<file path="config.mk">
export PLATFORM = ihp-sg13g2
export DESIGN_NAME = mar_mdr_ctrl_flat
export DESIGN_NICKNAME = d
export VERILOG_FILES = /design/src/rtl/mar_mdr_ctrl_pkg.sv /design/src/rtl/mar_mdr_ctrl_if.sv /design/src/rtl/mar_mdr_ctrl_wait_timer.sv /design/src/rtl/mar_mdr_ctrl.sv /design/src/flat_wrapper.sv
export SDC_FILE = /design/constraint.sdc
export NUM_CORES = 1
export LEC_CHECK = 0
export BUFFER_PORTS_ARGS = -buffer_cell sg13g2_buf_2
export CAP_MARGIN = 10
export CORE_MARGIN = 24
export CORE_UTILIZATION = 48
export CTS_CLUSTER_SIZE = 4
export DETAILED_ROUTE_END_ITERATION = 16
export PLACE_DENSITY = 0.81
export SETUP_SLACK_MARGIN = 0.4
export SYNTH_ARGS = -nofsm -noshare
export SYNTH_HDL_FRONTEND = slang
export SYNTH_SLANG_ARGS = --single-unit
export TNS_END_PERCENT = 10
</file>
<file path="constraint.sdc">
create_clock -name clk -period 1.1 [get_ports clk]
set_input_delay 0.11 -clock clk [delete_from_list [all_inputs] [get_ports clk]]
set_output_delay 0.11 -clock clk [all_outputs]
set_load 0.01 [all_outputs]
</file>
<file path="src/rtl/mar_mdr_ctrl_pkg.sv">
// mem_pkg -- shared definitions for the MAR/MDR memory-interface stage.
//
// Contents:
//   state_t        access FSM states (IDLE, REQ, WAIT, DONE)
//   ADDR_W_DEF     default MAR / memory address width
//   DATA_W_DEF     default MDR / bus / memory data width
//   TIMEOUT_DEF    default number of cycles to wait for mem_ack
//   TIMEOUT_FILL   value loaded into MDR when an access times out
//
// Optional feature macro used by the files that import this package:
//   MDR_PARITY_EN  even-parity checking of memory read data

package mem_pkg;

  localparam int ADDR_W_DEF  = 16;
  localparam int DATA_W_DEF  = 16;
  localparam int TIMEOUT_DEF = 15;

  // Wide enough for any practical DATA_W; users slice the low bits.
  localparam logic [63:0] TIMEOUT_FILL = '1;

  typedef enum logic [1:0] {
    IDLE = 2'd0,
    REQ  = 2'd1,
    WAIT = 2'd2,
    DONE = 2'd3
  } state_t;

endpackage

</file>
<file path="src/rtl/mar_mdr_ctrl_if.sv">
// mar_mdr_ctrl_if -- request/acknowledge bus between the MAR/MDR stage and
// the memory array.
//
// Signals:
//   mem_req    controller -> memory  access request
//   mem_we     controller -> memory  write qualifier, valid while mem_req
//   mem_addr   controller -> memory  address (MAR contents)
//   mem_wdata  controller -> memory  write data (MDR contents)
//   mem_rdata  memory -> controller  read data, valid with mem_ack
//   mem_ack    memory -> controller  one-cycle completion
//   mem_rpar   memory -> controller  even parity over mem_rdata
//                                    (only when MDR_PARITY_EN is defined)
//
// Modports: master (controller side), slave (memory side).

interface mar_mdr_ctrl_if #(
  parameter int ADDR_W = mem_pkg::ADDR_W_DEF,
  parameter int DATA_W = mem_pkg::DATA_W_DEF
);

  logic              mem_req;
  logic              mem_we;
  logic [ADDR_W-1:0] mem_addr;
  logic [DATA_W-1:0] mem_wdata;
  logic [DATA_W-1:0] mem_rdata;
  logic              mem_ack;

`ifdef MDR_PARITY_EN
  logic              mem_rpar;

  modport master (
    output mem_req, mem_we, mem_addr, mem_wdata,
    input  mem_rdata, mem_ack, mem_rpar
  );

  modport slave (
    input  mem_req, mem_we, mem_addr, mem_wdata,
    output mem_rdata, mem_ack, mem_rpar
  );
`else
  modport master (
    output mem_req, mem_we, mem_addr, mem_wdata,
    input  mem_rdata, mem_ack
  );

  modport slave (
    input  mem_req, mem_we, mem_addr, mem_wdata,
    output mem_rdata, mem_ack
  );
`endif

endinterface

</file>
<file path="src/rtl/mar_mdr_ctrl_wait_timer.sv">
// wait_timer -- 8-bit saturating wait-state counter.
//
// Ports:
//   clk      in   clock, rising edge
//   rst_n    in   asynchronous active-low reset (count -> 0)
//   clr      in   synchronous clear, wins over en
//   en       in   count up by one; holds at 8'hFF instead of wrapping
//   expired  out  count == TIMEOUT
//
// Parameter TIMEOUT: 1..255.

module wait_timer #(
  parameter int TIMEOUT = mem_pkg::TIMEOUT_DEF
) (
  input  logic clk,
  input  logic rst_n,
  input  logic clr,
  input  logic en,
  output logic expired
);

  localparam logic [7:0] LIMIT = 8'(TIMEOUT);

  logic [7:0] count;

  always_ff @(posedge clk or negedge rst_n) begin
    if (!rst_n) begin
      count <= 8'd0;
    end else if (clr) begin
      count <= 8'd0;
    end else if (en && count != 8'hFF) begin
      count <= count + 8'd1;
    end
  end

  assign expired = (count == LIMIT);

endmodule

</file>
<file path="src/rtl/mar_mdr_ctrl.sv">
// mar_mdr_ctrl -- memory-interface stage holding MAR and MDR and running a
// request/acknowledge access against memory, with a wait-state timeout.
//
// Parameters:
//   ADDR_W   MAR / memory address width (must not exceed DATA_W)
//   DATA_W   MDR / bus / memory data width
//   TIMEOUT  cycles to wait for mem_ack before giving up, 1..255
//
// Ports:
//   clk, rst_n  clock and asynchronous active-low reset
//   ldmar       load MAR from bus_in low bits (IDLE only)
//   ldmdr       load MDR from bus_in (IDLE only)
//   mem_en      start an access (accepted in IDLE only)
//   r_w         access direction, 1 = write, 0 = read
//   bus_in      CPU bus
//   mar_q       MAR contents
//   mdr_q       MDR contents
//   ready       access complete, one-cycle pulse
//   err         sticky timeout flag, cleared by the next accepted mem_en
//   perr        sticky read-parity error (only with MDR_PARITY_EN)
//   mem         memory bus, master side (see mar_mdr_ctrl_if)
//
// Optional feature macro: MDR_PARITY_EN -- checks mem_rpar against the even
// parity of mem_rdata on each read acknowledge and reports it on perr.

module mar_mdr_ctrl
  import mem_pkg::*;
#(
  parameter int ADDR_W  = ADDR_W_DEF,
  parameter int DATA_W  = DATA_W_DEF,
  parameter int TIMEOUT = TIMEOUT_DEF
) (
  input  logic              clk,
  input  logic              rst_n,
  input  logic              ldmar,
  input  logic              ldmdr,
  input  logic              mem_en,
  input  logic              r_w,
  input  logic [DATA_W-1:0] bus_in,
  output logic [ADDR_W-1:0] mar_q,
  output logic [DATA_W-1:0] mdr_q,
  output logic              ready,
  output logic              err,
`ifdef MDR_PARITY_EN
  output logic              perr,
`endif
  mar_mdr_ctrl_if.master    mem
);

  state_t state;
  state_t state_nxt;

  logic r_w_lat;
  logic busy;
  logic accept;
  logic ack_hit;
  logic timed_out;
  logic expired;

  assign busy      = (state == REQ) || (state == WAIT);
  assign accept    = (state == IDLE) && mem_en;
  // Acknowledge takes priority over an expiring timer in the same cycle.
  assign ack_hit   = busy && mem.mem_ack;
  assign timed_out = busy && !mem.mem_ack && expired;

  wait_timer #(
    .TIMEOUT (TIMEOUT)
  ) u_wait_timer (
    .clk     (clk),
    .rst_n   (rst_n),
    .clr     (accept),
    .en      (busy && !mem.mem_ack && !expired),
    .expired (expired)
  );

  always_ff @(posedge clk or negedge rst_n) begin
    if (!rst_n) begin
      state <= IDLE;
    end else begin
      state <= state_nxt;
    end
  end

  always_comb begin
    state_nxt = state;
    case (state)
      IDLE: if (mem_en) state_nxt = REQ;
      REQ,
      WAIT: begin
        if (ack_hit || timed_out) state_nxt = DONE;
        else                      state_nxt = WAIT;
      end
      DONE: state_nxt = IDLE;
      default: state_nxt = IDLE;
    endcase
  end

  // MAR and MDR only change in IDLE or at the end of an access, so
  // mem_addr/mem_wdata are stable for the whole request.
  always_ff @(posedge clk or negedge rst_n) begin
    if (!rst_n) begin
      mar_q   <= '0;
      mdr_q   <= '0;
      r_w_lat <= 1'b0;
      err     <= 1'b0;
    end else begin
      if (state == IDLE && ldmar) mar_q <= bus_in[ADDR_W-1:0];

      if (state == IDLE && ldmdr)   mdr_q <= bus_in;
      else if (ack_hit && !r_w_lat) mdr_q <= mem.mem_rdata;
      else if (timed_out)           mdr_q <= TIMEOUT_FILL[DATA_W-1:0];

      if (accept) r_w_lat <= r_w;

      if (accept)         err <= 1'b0;
      else if (timed_out) err <= 1'b1;
    end
  end

`ifdef MDR_PARITY_EN
  // Even parity: mem_rpar should equal the XOR of the data bits.
  always_ff @(posedge clk or negedge rst_n) begin
    if (!rst_n) begin
      perr <= 1'b0;
    end else if (accept) begin
      perr <= 1'b0;
    end else if (ack_hit && !r_w_lat) begin
      perr <= (^mem.mem_rdata) != mem.mem_rpar;
    end
  end
`endif

  assign ready         = (state == DONE);
  assign mem.mem_req   = busy;
  assign mem.mem_we    = busy && r_w_lat;
  assign mem.mem_addr  = mar_q;
  assign mem.mem_wdata = mdr_q;

endmodule

</file>
<file path="src/flat_wrapper.sv">
// flat-port wrapper written by rule: the top's interface ports become plain ports
module mar_mdr_ctrl_flat import mem_pkg::*;
#(
  parameter int ADDR_W  = ADDR_W_DEF,
  parameter int DATA_W  = DATA_W_DEF,
  parameter int TIMEOUT = TIMEOUT_DEF
)
  (clk, rst_n, ldmar, ldmdr, mem_en, r_w, bus_in, mar_q, mdr_q, ready, err, mem_mem_req, mem_mem_we, mem_mem_addr, mem_mem_wdata, mem_mem_rdata, mem_mem_ack);
  mar_mdr_ctrl_if #(.ADDR_W(ADDR_W), .DATA_W(DATA_W)) mem_i ();
  input  logic clk;
  input  logic rst_n;
  input  logic ldmar;
  input  logic ldmdr;
  input  logic mem_en;
  input  logic r_w;
  input  logic [DATA_W-1:0] bus_in;
  output logic [ADDR_W-1:0] mar_q;
  output logic [DATA_W-1:0] mdr_q;
  output logic ready;
  output logic err;
  output wire logic [$bits(mem_i.mem_req)-1:0] mem_mem_req;
  output wire logic [$bits(mem_i.mem_we)-1:0] mem_mem_we;
  output wire logic [$bits(mem_i.mem_addr)-1:0] mem_mem_addr;
  output wire logic [$bits(mem_i.mem_wdata)-1:0] mem_mem_wdata;
  input wire logic [$bits(mem_i.mem_rdata)-1:0] mem_mem_rdata;
  input wire logic [$bits(mem_i.mem_ack)-1:0] mem_mem_ack;
  assign mem_mem_req = mem_i.mem_req;
  assign mem_mem_we = mem_i.mem_we;
  assign mem_mem_addr = mem_i.mem_addr;
  assign mem_mem_wdata = mem_i.mem_wdata;
  assign mem_i.mem_rdata = mem_mem_rdata;
  assign mem_i.mem_ack = mem_mem_ack;
  mar_mdr_ctrl #(.ADDR_W(ADDR_W), .DATA_W(DATA_W), .TIMEOUT(TIMEOUT)) u_core (.clk(clk), .rst_n(rst_n), .ldmar(ldmar), .ldmdr(ldmdr), .mem_en(mem_en), .r_w(r_w), .bus_in(bus_in), .mar_q(mar_q), .mdr_q(mdr_q), .ready(ready), .err(err), .mem(mem_i));
endmodule
</file>
==> metrics.md, run 1 <==
| Metric | Value |
|---|---|
| Top FF cell, synth | dfrbpq_1 |
| # nets final | 380 |
| RSZ-0062 raised after global routing | true |
| Area grow syn2layout | 31.4% |
| Hold Path End | u_core.u_wait_timer.count[7] |
| DRT Metal2 WL | roughly 5700 um |
| Synth unique cells | 25 |
| Max-fanout violation count | 0 |
| DRC | 0 |
| Syn_nets | 261 |
| Syn_area_per_cell | 17.3 um2 |
| Top-area cell type share of the netlist area | 56.1% |
| Final hold vios | 0 |
| Top post-synthesis cells by area | dfrbpq_1 56%, mux2_1 8.5%, a221oi_1 6.8% |
| Pwr/cell area | 1360 mW/mm2 |
| Crit path launch type | register |
| Max Root-Sink Buffers | 2 |
| Core Area | 0.00776 mm2 |
| Failing checks | negative setup slack |
| CTS Buf Count | 9 |
| Hold crit path type | in -> reg |
| Final ANT Viol Nets | 0 |
| Pleak | 0.206 uW |
| Grt total ovfl | 0 |
| Final min period | 1.16 ns |
| Initial DRC Count | 151 |
| Drt first pass iters | 4 |
| Worst-path fanout max | 3 |
| CTS sink cnt | 44 |
| Metal4 Routed Length | 407 um |
| WL final | between 9000 and 10000 um |
| Tap Cells | 0 |
| Crit end category | register |
| Port bufs | around 110 |
| Row cnt | 23 |
| Wire per inst | 29.0 um |
| Worst endpoint required time | 1.21 ns |
| Skew final | 0.00453 ns |
| First-pass GRT wire length | ~14000 um |
| I/O pins | between 100 and 150 |
| RR Startpoint | u_core.state[1] |
| Post-DR vias/cell | 5.65 |
| Chip height | 137 um |
| Relative slew margins | 88.9% |
| Via Count | ~1900 |
| Max-slew violations | 0 |
| Yosys top cell by area | dfrbpq_1 |
| Fillcell total | about 380 |
| Worst reg-to-reg path cell count | 9 |
| Slew @ Worst Pin | between 0.2 and 0.3 ns |
| Most frequent cells in the layout | 115 x buf_2, 42 x inv_1, 41 x dfrbpq_1 |
| Routed Metal3 length | 3840 um |
| Hold slack | approximately 0.059 ns |
| Maxcap violations | 0 |
| Crit Path Class | reg -> reg |
| CTS tree | built |
| Data arrival, critical path | 1.27 ns |
| Chip width | 137 um |
| RePlAce Congestion | 0.573 |
| Most common cell after layout, fill and taps aside | buf_2 |
| Hold_sp | mem_en |
| Largest net degree at the start of global routing | 9 |
| Hold Crit Depth | 2 |
| Maximum vdd drop | 12200 uV |
| Starting Density | between 40% and 50% |
| Post-Syn Instances | roughly 220 |
| Warnings, synthesis | 1 |
| Capturing point of the worst reg2reg path | u_core.err |
| Initial antenna violation count | 0 |
| #FFs+latches synth | 44 |
| Fraction of final layout cells sized beyond drive strength 1 | ~40% |
| Highest Clock Rate | about 870 MHz |
| Crit share post-route | 105% |
| H-tree Lvls | 3 |
| Fin worst setup slack | -0.0558 ns |
| Vias in the first global route | 1935 |
| Worst R2R Setup Slack | -0.06 ns |
| GRT Total Usage | 6.92% |
| Worst-skew pair later-pin latency | around 0.23 ns |
| Seq/Total Area, Yosys | 56.1% |
| Final HPWL DP | 8160 um |
| Clock Tree Root | buf_4 |
| Setup-failing EPs final | 9 |
| Worst-path clk slew | about 0.050 ns |
| Status | finished with violations |
| Mapped cell area | roughly 0.0038 mm2 |
| Total Power | around 7000 uW |
| Diodes inserted | 0 |
| Die area | 0.0189 mm2 |
==> critical path, cell delays in order (launching register included) <==
cell	delay (ns)
dfrbpq_2	0.20
xnor2_1	0.13
buf_2	0.11
nor4_2	0.17
buf_1	0.12
buf_1	0.08
buf_2	0.08
buf_2	0.07
o21ai_1	0.06
inv_1	0.03
==> state kept, by name, summed over array words and instances (netlist names) <==
name	cells
u_core.u_wait_timer.count	8
u_core.err	1
u_core.mdr_q	16
u_core.state	2
u_core.mar_q	16
u_core.r_w_lat	1
==> where the power goes <==
group / switching, uW / internal [uW]
registers: 319 / 3140
logic: 1380 / 1360
clock network: 355 / 312
==> worst max-delay path by stage <==
stage,startpoint,to,slack (ns)
floorplan,u_core.state[1],u_core.mdr_q[10],0.05
global placement,u_core.state[1],u_core.u_wait_timer.count[2],0.05
detailed placement,u_core.u_wait_timer.count[5],u_core.mdr_q[13],-0.004
CTS,u_core.state[0],u_core.mdr_q[11],0.007
global route,u_core.state[0],u_core.err,-0.11
finish,u_core.state[1],u_core.err,-0.06
==> cell usage after synthesis (2+ instances only) <==
library cell  instances
dfrbpq_1             44
o21ai_1               6
nand4_1               2
nand3_1               2
and4_1                2
a221oi_1             18
nor3_2                2
nor2_1               20
and2_1                4
nand2_1              12
inv_1                39
a21oi_1               8
mux2_1               18
buf_1                34
==> through the flow <==
step	setup TNS [ns]	worst slack [ns]	cell area (um2)	cells	utilization, %
4_1_cts	0	0.00712	4990	343	64.3
6_report	-0.126	-0.0558	5050	343	65.0
3_5_place_dp	-0.00424	-0.00424	4760	321	61.4
5_1_grt	-1.42	-0.108	5050	343	65.0
3_3_place_gp	0	0.0544	4760	321	61.4
2_1_floorplan	0	0.0537	3840	222	-
==> timing repair <==
action                                 CTS  global route
resized for setup                        3            15
setup endpoints to repair               46            51
hold buffers                             0             0
setup buffers                            9             0
pin swaps                                2            10
endpoints found under the hold margin    0             0
==> routing by layer <==
metal	up-vias	GRT usage (%)	share of wire, %
Metal1	993	-	-
Metal2	875	19.5	57
Metal3	69	9.34	39
Metal4	0	0.0962	4.1
Metal5	-	0	0
==> cell families (layout without fill, tap and decap cells) <==
family                 count (synthesis)  in the layout  synth area share, %
multiplexers                          18             18                 8.50
buffers and inverters                 75            196                 12.6
XOR/XNOR                               1              1                0.378
flip-flops                            44             44                 56.1
AO/OA/AOI/OAI                         33             33                 10.4
AND/OR/NAND/NOR                       51             51                 12.0
==> cell type report <==
type	instances	area [um2]	area share, %
Timing Repair Buffer	144	1290	25.6
Clock buffer	9	131	2.59
Sequential cell	44	2160	42.8
Multi-Input combinational cell	103	1230	24.3
Clock inverter	4	21.8	0.431
Inverter	39	214	4.24
Power figures use the tool's default switching activity.
==> run 2, diff against run 1 <==
==> constraint.sdc (replaced) <==
create_clock -name clk -period 1.3 [get_ports clk]
set_input_delay 0.13 -clock clk [delete_from_list [all_inputs] [get_ports clk]]
set_output_delay 0.13 -clock clk [all_outputs]
set_load 0.01 [all_outputs]
==> metrics.md, run 2 (same netlist as run 1, synthesis figures left out) <==
| Metric | Value |
|---|---|
| Final ANT Viol Nets | 0 (unchanged) |
| CTS tree | built |
| Core Area | 0.00776 mm2 (unchanged) |
| H-tree Lvls | 3 (unchanged) |
| TNS Setup | 0 ns (+0.126 ns) |
| DRC | 0 (unchanged) |
| Maximum vdd drop | 12500 uV (+2.8%) |
| Crit share post-route | between 80 and 90% |
| Worst-path fanout max | 5 (+2) |
| GRT Total Usage | 7.12% (+0.20 points) |
| Drt first pass iters | 4 (unchanged) |
| Most common cell after layout, fill and taps aside | buf_2 |
| Post-DR vias/cell | 5.57 (-1.4%) |
| Pleak | 0.206 uW (+0.31%) |
| Max Root-Sink Buffers | 2 (unchanged) |
| CTS Buf Count | 9 (unchanged) |
| Fraction of final layout cells sized beyond drive strength 1 | 40.2% (-0.29 points) |
| Pint | 4020 uW (-17%) |
| Maxcap violations | 0 (unchanged) |
| Worst-path clk slew | 0.05 ns (about the same) |
| # nets final | 380 (unchanged) |
| Initial antenna violation count | 0 (unchanged) |
| Pwr/cell area | 1150 mW/mm2 (-16%) |
| Comb pwr share | 38.7% (-1.2 points) |
| Max-slew violations | 0 (unchanged) |
| Hold crit path type | in -> reg |
| Diodes inserted | 0 (unchanged) |
| Via Count | 1910 (-1.4%) |
| Metal4 Routed Length | 280 um (-31%) |
| Relative slew margins | 89.6% (+0.63 points) |
| Port bufs | 106 (unchanged) |
| Uppermost routed layer | Metal4 |
| Initial DRC Count | 160 (+6.0%) |
| Fillcell total | 388 (+2.9%) |
| Switching Share | 30.0% (+0.12 points) |
| Total Power | 5740 uW (-16%) |
| DRT Metal2 WL | 5750 um (+0.88%) |
| Sw Pwr | 1720 uW (-16%) |
| Worst endpoint required time | 1.17 ns (-0.04 ns) |
| Final core occ | 64.6% (-0.47 points) |
| Row cnt | 23 (unchanged) |
| Largest net degree at the start of global routing | 9 (unchanged) |
| Clock share of power | 9.9% (+0.2 points) |
| Most frequent cells in the layout | 111 x buf_2, 43 x inv_1, 34 x dfrbpq_1 |
| Routed Metal3 length | 3940 um (+2.6%) |
| I/O pins | 107 (unchanged) |
| Final min period | 1.14 ns |
| Slew @ Worst Pin | 0.262 ns (-0.0159 ns) |
| RePlAce Congestion | 0.587 (+2.4%) |
| First-pass GRT wire length | 14500 um (+2.2%) |
| Starting Density | 49.5% (unchanged) |
| Crit path launch type | register |
| Wire per inst | 29.1 um (+0.23%) |
| Die area | 0.0189 mm2 (unchanged) |
| Max-fanout violation count | 0 (unchanged) |
| Highest Clock Rate | around 900 MHz |
| Crit end category | output port |
| RSZ-0062 raised after global routing | true |
| Data arrival, critical path | 1.01 ns (-0.26 ns) |
| Crit Path Class | reg -> out |
| Worst-skew pair later-pin latency | 0.23 ns (about the same) |
| WL final | 9970 um (+0.23%) |
| Setup-failing EPs final | 0 (-9) |
| Vias in the first global route | 1922 (-0.67%) |
| Final HPWL DP | 7960 um (-2.5%) |
| Clock Tree Root | buf_4 |
| Area grow syn2layout | 30.5% |
| Status | completed |
| Skew final | 0.00687 ns (+0.00234 ns) |
| Grt total ovfl | 0 (unchanged) |
| Sequential group share of total power | 51.4% (+1.0 points) |
| Final hold vios | 0 (unchanged) |
| Tap Cells | 0 (unchanged) |
| Chip height | 137 um (unchanged) |
| CTS sink cnt | 44 (unchanged) |
| Largest regs | u_core.mar_q (16), u_core.mdr_q (16), u_core.u_wait_timer.count (8) |
| Chip width | 137 um (unchanged) |
## run 2: stage by stage
step                setup WS, ns  hold slack, ns  instances  cell area [um2]
global placement           0.167           0.299        309             4660
floorplan                  0.254           0.202        222             3840
global route              0.0715          0.0559        343             5010
detailed placement        0.0863           0.303        309             4660
finish                     0.159          0.0655        343             5010
CTS                        0.203          0.0671        338             4960
## run 2: area by class of cell
cell class	instances	area (um2)	share of cell area, %
flip-flops and latches	44	2170	43.4
repair buffers	144	1260	25.2
multi-input cells	103	1210	24.2
inverters	39	212	4.24
clock buffers	9	131	2.61
clock inverters	4	21.8	0.434
## run 2: timing repair
action / 4_1_cts / 5_1_grt
pin swaps: 6 / 7
setup buffers: 16 / 5
gates resized for setup: 11 / 7
endpoints found under the setup margin: 43 / 45
hold buffers: 0 / 0
## run 2: worst paths after layout
check | from | end | slack [ns] | cells past startpoint
min | mem_en | u_core.u_wait_timer.count[7] | 0.07 | 2
min reg2reg | u_core.mdr_q[3] | u_core.mdr_q[3] | 0.32 | 2
min in group asynchronous | rst_n | u_core.u_wait_timer.count[6] | 0.13 | 1
max in group asynchronous | rst_n | u_core.mdr_q[4] | 0.77 | 3
max | u_core.state[1] | mem_mem_we | 0.16 | 5
max reg2reg | u_core.u_wait_timer.count[0] | u_core.err | 0.17 | 8
## run 2: worst max-delay path, cell delays in order, from the launching register on
cell      delay (ns)
dfrbpq_2        0.20
xnor2_1         0.22
inv_1           0.10
buf_2           0.11
and2_1          0.08
buf_2           0.08
## run 2: power groups by stage
stage / Combinational, uW / Clock, uW / Sequential [uW]
2_1_floorplan: 1060 / 0 / 3000
5_1_grt: 2430 / 629 / 3010
3_5_place_dp: 2050 / 0 / 2970
4_1_cts: 2180 / 573 / 2950
3_3_place_gp: 1990 / 0 / 2950
6_report: 2220 / 567 / 2950
## run 2: metal layers
metal | up-vias | GRT usage (%)
Metal4 | 0 | 0
Metal1 | 990 | -
Metal3 | 59 | 9.74
Metal2 | 861 | 20.0
Metal5 | - | 0
==> run 3, diff against run 2 <==
--- a/config.mk
+++ b/config.mk
@@ -11,6 +11,7 @@
 export CORE_UTILIZATION = 48
 export CTS_CLUSTER_SIZE = 4
 export DETAILED_ROUTE_END_ITERATION = 16
+export GPL_TIMING_DRIVEN = 0
 export PLACE_DENSITY = 0.81
 export SETUP_SLACK_MARGIN = 0.4
 export SYNTH_ARGS = -nofsm -noshare
==> metrics.md, run 3 (same netlist as run 1, synthesis figures left out) <==
| Metric | Value |
|---|---|
| # placed instances | 341 (+10%) |
| Crit end category | register |
| Drt first pass iters | 4 (unchanged) |
| Clock Tree Root | buf_4 |
| Final min period | 1.28 ns (+0.140 ns) |
| CTS sink cnt | 44 (unchanged) |
| Core Area | 0.00776 mm2 (unchanged) |
| Starting Density | 49.5% (unchanged) |
| RePlAce Congestion | 0.585 (-0.36%) |
| Port bufs | 106 (unchanged) |
| Hold crit path type | in -> reg |
| Die area | 0.0189 mm2 (unchanged) |
| Fillcell total | 398 (+2.6%) |
| Crit share post-route | 98.5% (+11 points) |
| Hold buffer count at cts | 0 (unchanged) |
| Fraction of final layout cells sized beyond drive strength 1 | 38.1% (-2.1 points) |
| Max-fanout violation count | 0 (unchanged) |
| Fin area | 0.00538 mm2 (+7.3%) |
| Slew @ Worst Pin | 0.265 ns (+0.00372 ns) |
| First-pass GRT wire length | 14800 um (+2.1%) |
| TNS Setup | 0 ns (unchanged) |
| Data arrival, critical path | 1.40 ns (+0.39 ns) |
| Max-slew violations | 0 (unchanged) |
| Setup-failing EPs final | 0 (unchanged) |
| Most frequent cells in the layout | 109 x buf_2, 65 x buf_1, 42 x inv_1 |
| Fin worst setup slack | 0.0189 ns (-0.140 ns) |
| RR Startpoint | u_core.u_wait_timer.count[7] |
| Area grow syn2layout | 40.0% |
| Chip height | 137 um (unchanged) |
| Total Power | 6080 uW (+5.9%) |
| Worst-path clk slew | 0.05 ns (about the same) |
| Pwr/cell area | 1130 mW/mm2 (-1.3%) |
| WL final | 10000 um (+0.78%) |
| Vias in the first global route | 2010 (+4.6%) |
| Final hold vios | 0 (unchanged) |
| Final ANT Viol Nets | 0 (unchanged) |
| Wire per inst | 26.6 um (-8.5%) |
| I/O pins | 107 (unchanged) |
| Most common cell after layout, fill and taps aside | buf_2 |
| Status | completed |
| Highest Clock Rate | 781 MHz (-11%) |
| CTS tree | built |
| Grt total ovfl | 0 (unchanged) |
| H-tree Lvls | 3 (unchanged) |
| Worst path slowest cell | or4_1 |
| Maxcap violations | 0 (unchanged) |
| Largest regs | u_core.mar_q (16), u_core.mdr_q (16), u_core.u_wait_timer.count (8) |
| Pleak | 0.183 uW (-11%) |
| Critical Path Start | u_core.u_wait_timer.count[7] |
| Dpl ws | -0.158 ns (-0.244 ns) |
| Register area | 0.00217 mm2 (unchanged) |
| Worst endpoint required time | 1.41 ns (+0.24 ns) |
| Post-DR vias/cell | 5.29 (-5.0%) |
| Via Count | 2000 (+4.7%) |
| Cell breakdown of the critical path | or4_1, nor4_2, buf_1, buf_1, buf_1, buf_1, buf_1, buf_1, buf_1, o21ai_1, inv_1 |
| Chip width | 137 um (unchanged) |
| GRT Total Usage | 7.13% (+0.010 points) |
| Final HPWL DP | 7930 um (-0.38%) |
| RSZ-0062 raised after global routing | true |
| Crit Path Class | reg -> reg |
| Hold_sp | mem_mem_rdata[12] |
| Worst-path fanout max | 4 (-1) |
| Maximum vdd drop | 11600 uV (-7.2%) |
| Relative slew margins | 89.4% (-0.15 points) |
| Final non-filler cell total | 378 (+10%) |
| Crit path launch type | register |
| Max stage delay on crit path | 0.24 ns (+0.02 ns) |
| CTS Buf Count | 9 (unchanged) |
| Row cnt | 23 (unchanged) |
| Initial antenna violation count | 0 (unchanged) |
| Initial DRC Count | 177 (+11%) |
| # nets final | 413 (+8.7%) |
| Area of the multi-input gates | 0.00122 mm2 (+1.0%) |
| Worst-skew pair later-pin latency | 0.23 ns (about the same) |
| Diodes inserted | 0 (unchanged) |
| DRC | 0 (unchanged) |
| Tap Cells | 0 (unchanged) |
| Skew final | 0.00610 ns (-0.000773 ns) |
| Max Root-Sink Buffers | 2 (unchanged) |
| Cell mode on critical path | buf_1 |
| Placed Area | 0.00490 mm2 (+5.1%) |
| Largest net degree at the start of global routing | 9 (unchanged) |
run 3: changes by cell type in the layout (fill, tap and decap cells not counted), moves of 2 or more:
cell,change
nor2_1,-2
buf_2,-2
buf_16,+2
nor2_2,+2
buf_8,+2
buf_1,+34
run 3: per-stage QoR:
step	hold slack, ns	util, %
after floorplan	0.202	-
after global placement	0.296	61.9
after detailed placement	0.299	63.1
after CTS	0.0658	67.3
after global routing	0.0566	69.3
final	0.0760	69.3
run 3: worst max-delay path, delay by kind of cell (launching register included):
| family | cells | cell delay (ns) |
|---|---|---|
| simple gates | 2 | 0.40 |
| flops | 1 | 0.20 |
| buf+inv | 8 | 0.50 |
| compound gates | 1 | 0.05 |
run 3: where the power goes:
part           switching, uW  internal, uW
Sequential               276          2670
Clock                    309           281
Combinational           1210          1330
run 3: repair_timing:
item | in CTS | in global routing
pin swaps | 6 | 10
gates cloned | 0 | 0
resized for setup | 8 | 20
setup endpoints to repair | 44 | 45
setup buffers | 17 | 5
run 3: final timing paths:
kind                       slack [ns]  cells past startpoint               end
setup / recovery                 0.02                     11        u_core.err
hold / removal                   0.08                      3  u_core.mdr_q[12]
setup reg to reg                 0.02                     11        u_core.err
hold reg to reg                  0.31                      2   u_core.mdr_q[1]
max in group asynchronous        0.67                      4  u_core.mdr_q[11]
min in group asynchronous        0.37                      3   u_core.state[1]
run 3: cell type report:
| type | count | area share, % |
|---|---|---|
| Clock inverter | 4 | 0.405 |
| Multi-Input combinational cell | 103 | 22.8 |
| Timing Repair Buffer | 141 | 24.4 |
| Clock buffer | 11 | 2.70 |
| Buffer | 36 | 5.30 |
| Sequential cell | 44 | 40.4 |
| Inverter | 39 | 3.98 |
run 3: per-layer routing:
metal | routed length, um | GRT usage (%)
Metal5 | 0 | 0
Metal4 | 333 | 0
Metal3 | 4020 | 9.98
Metal2 | 5700 | 19.7
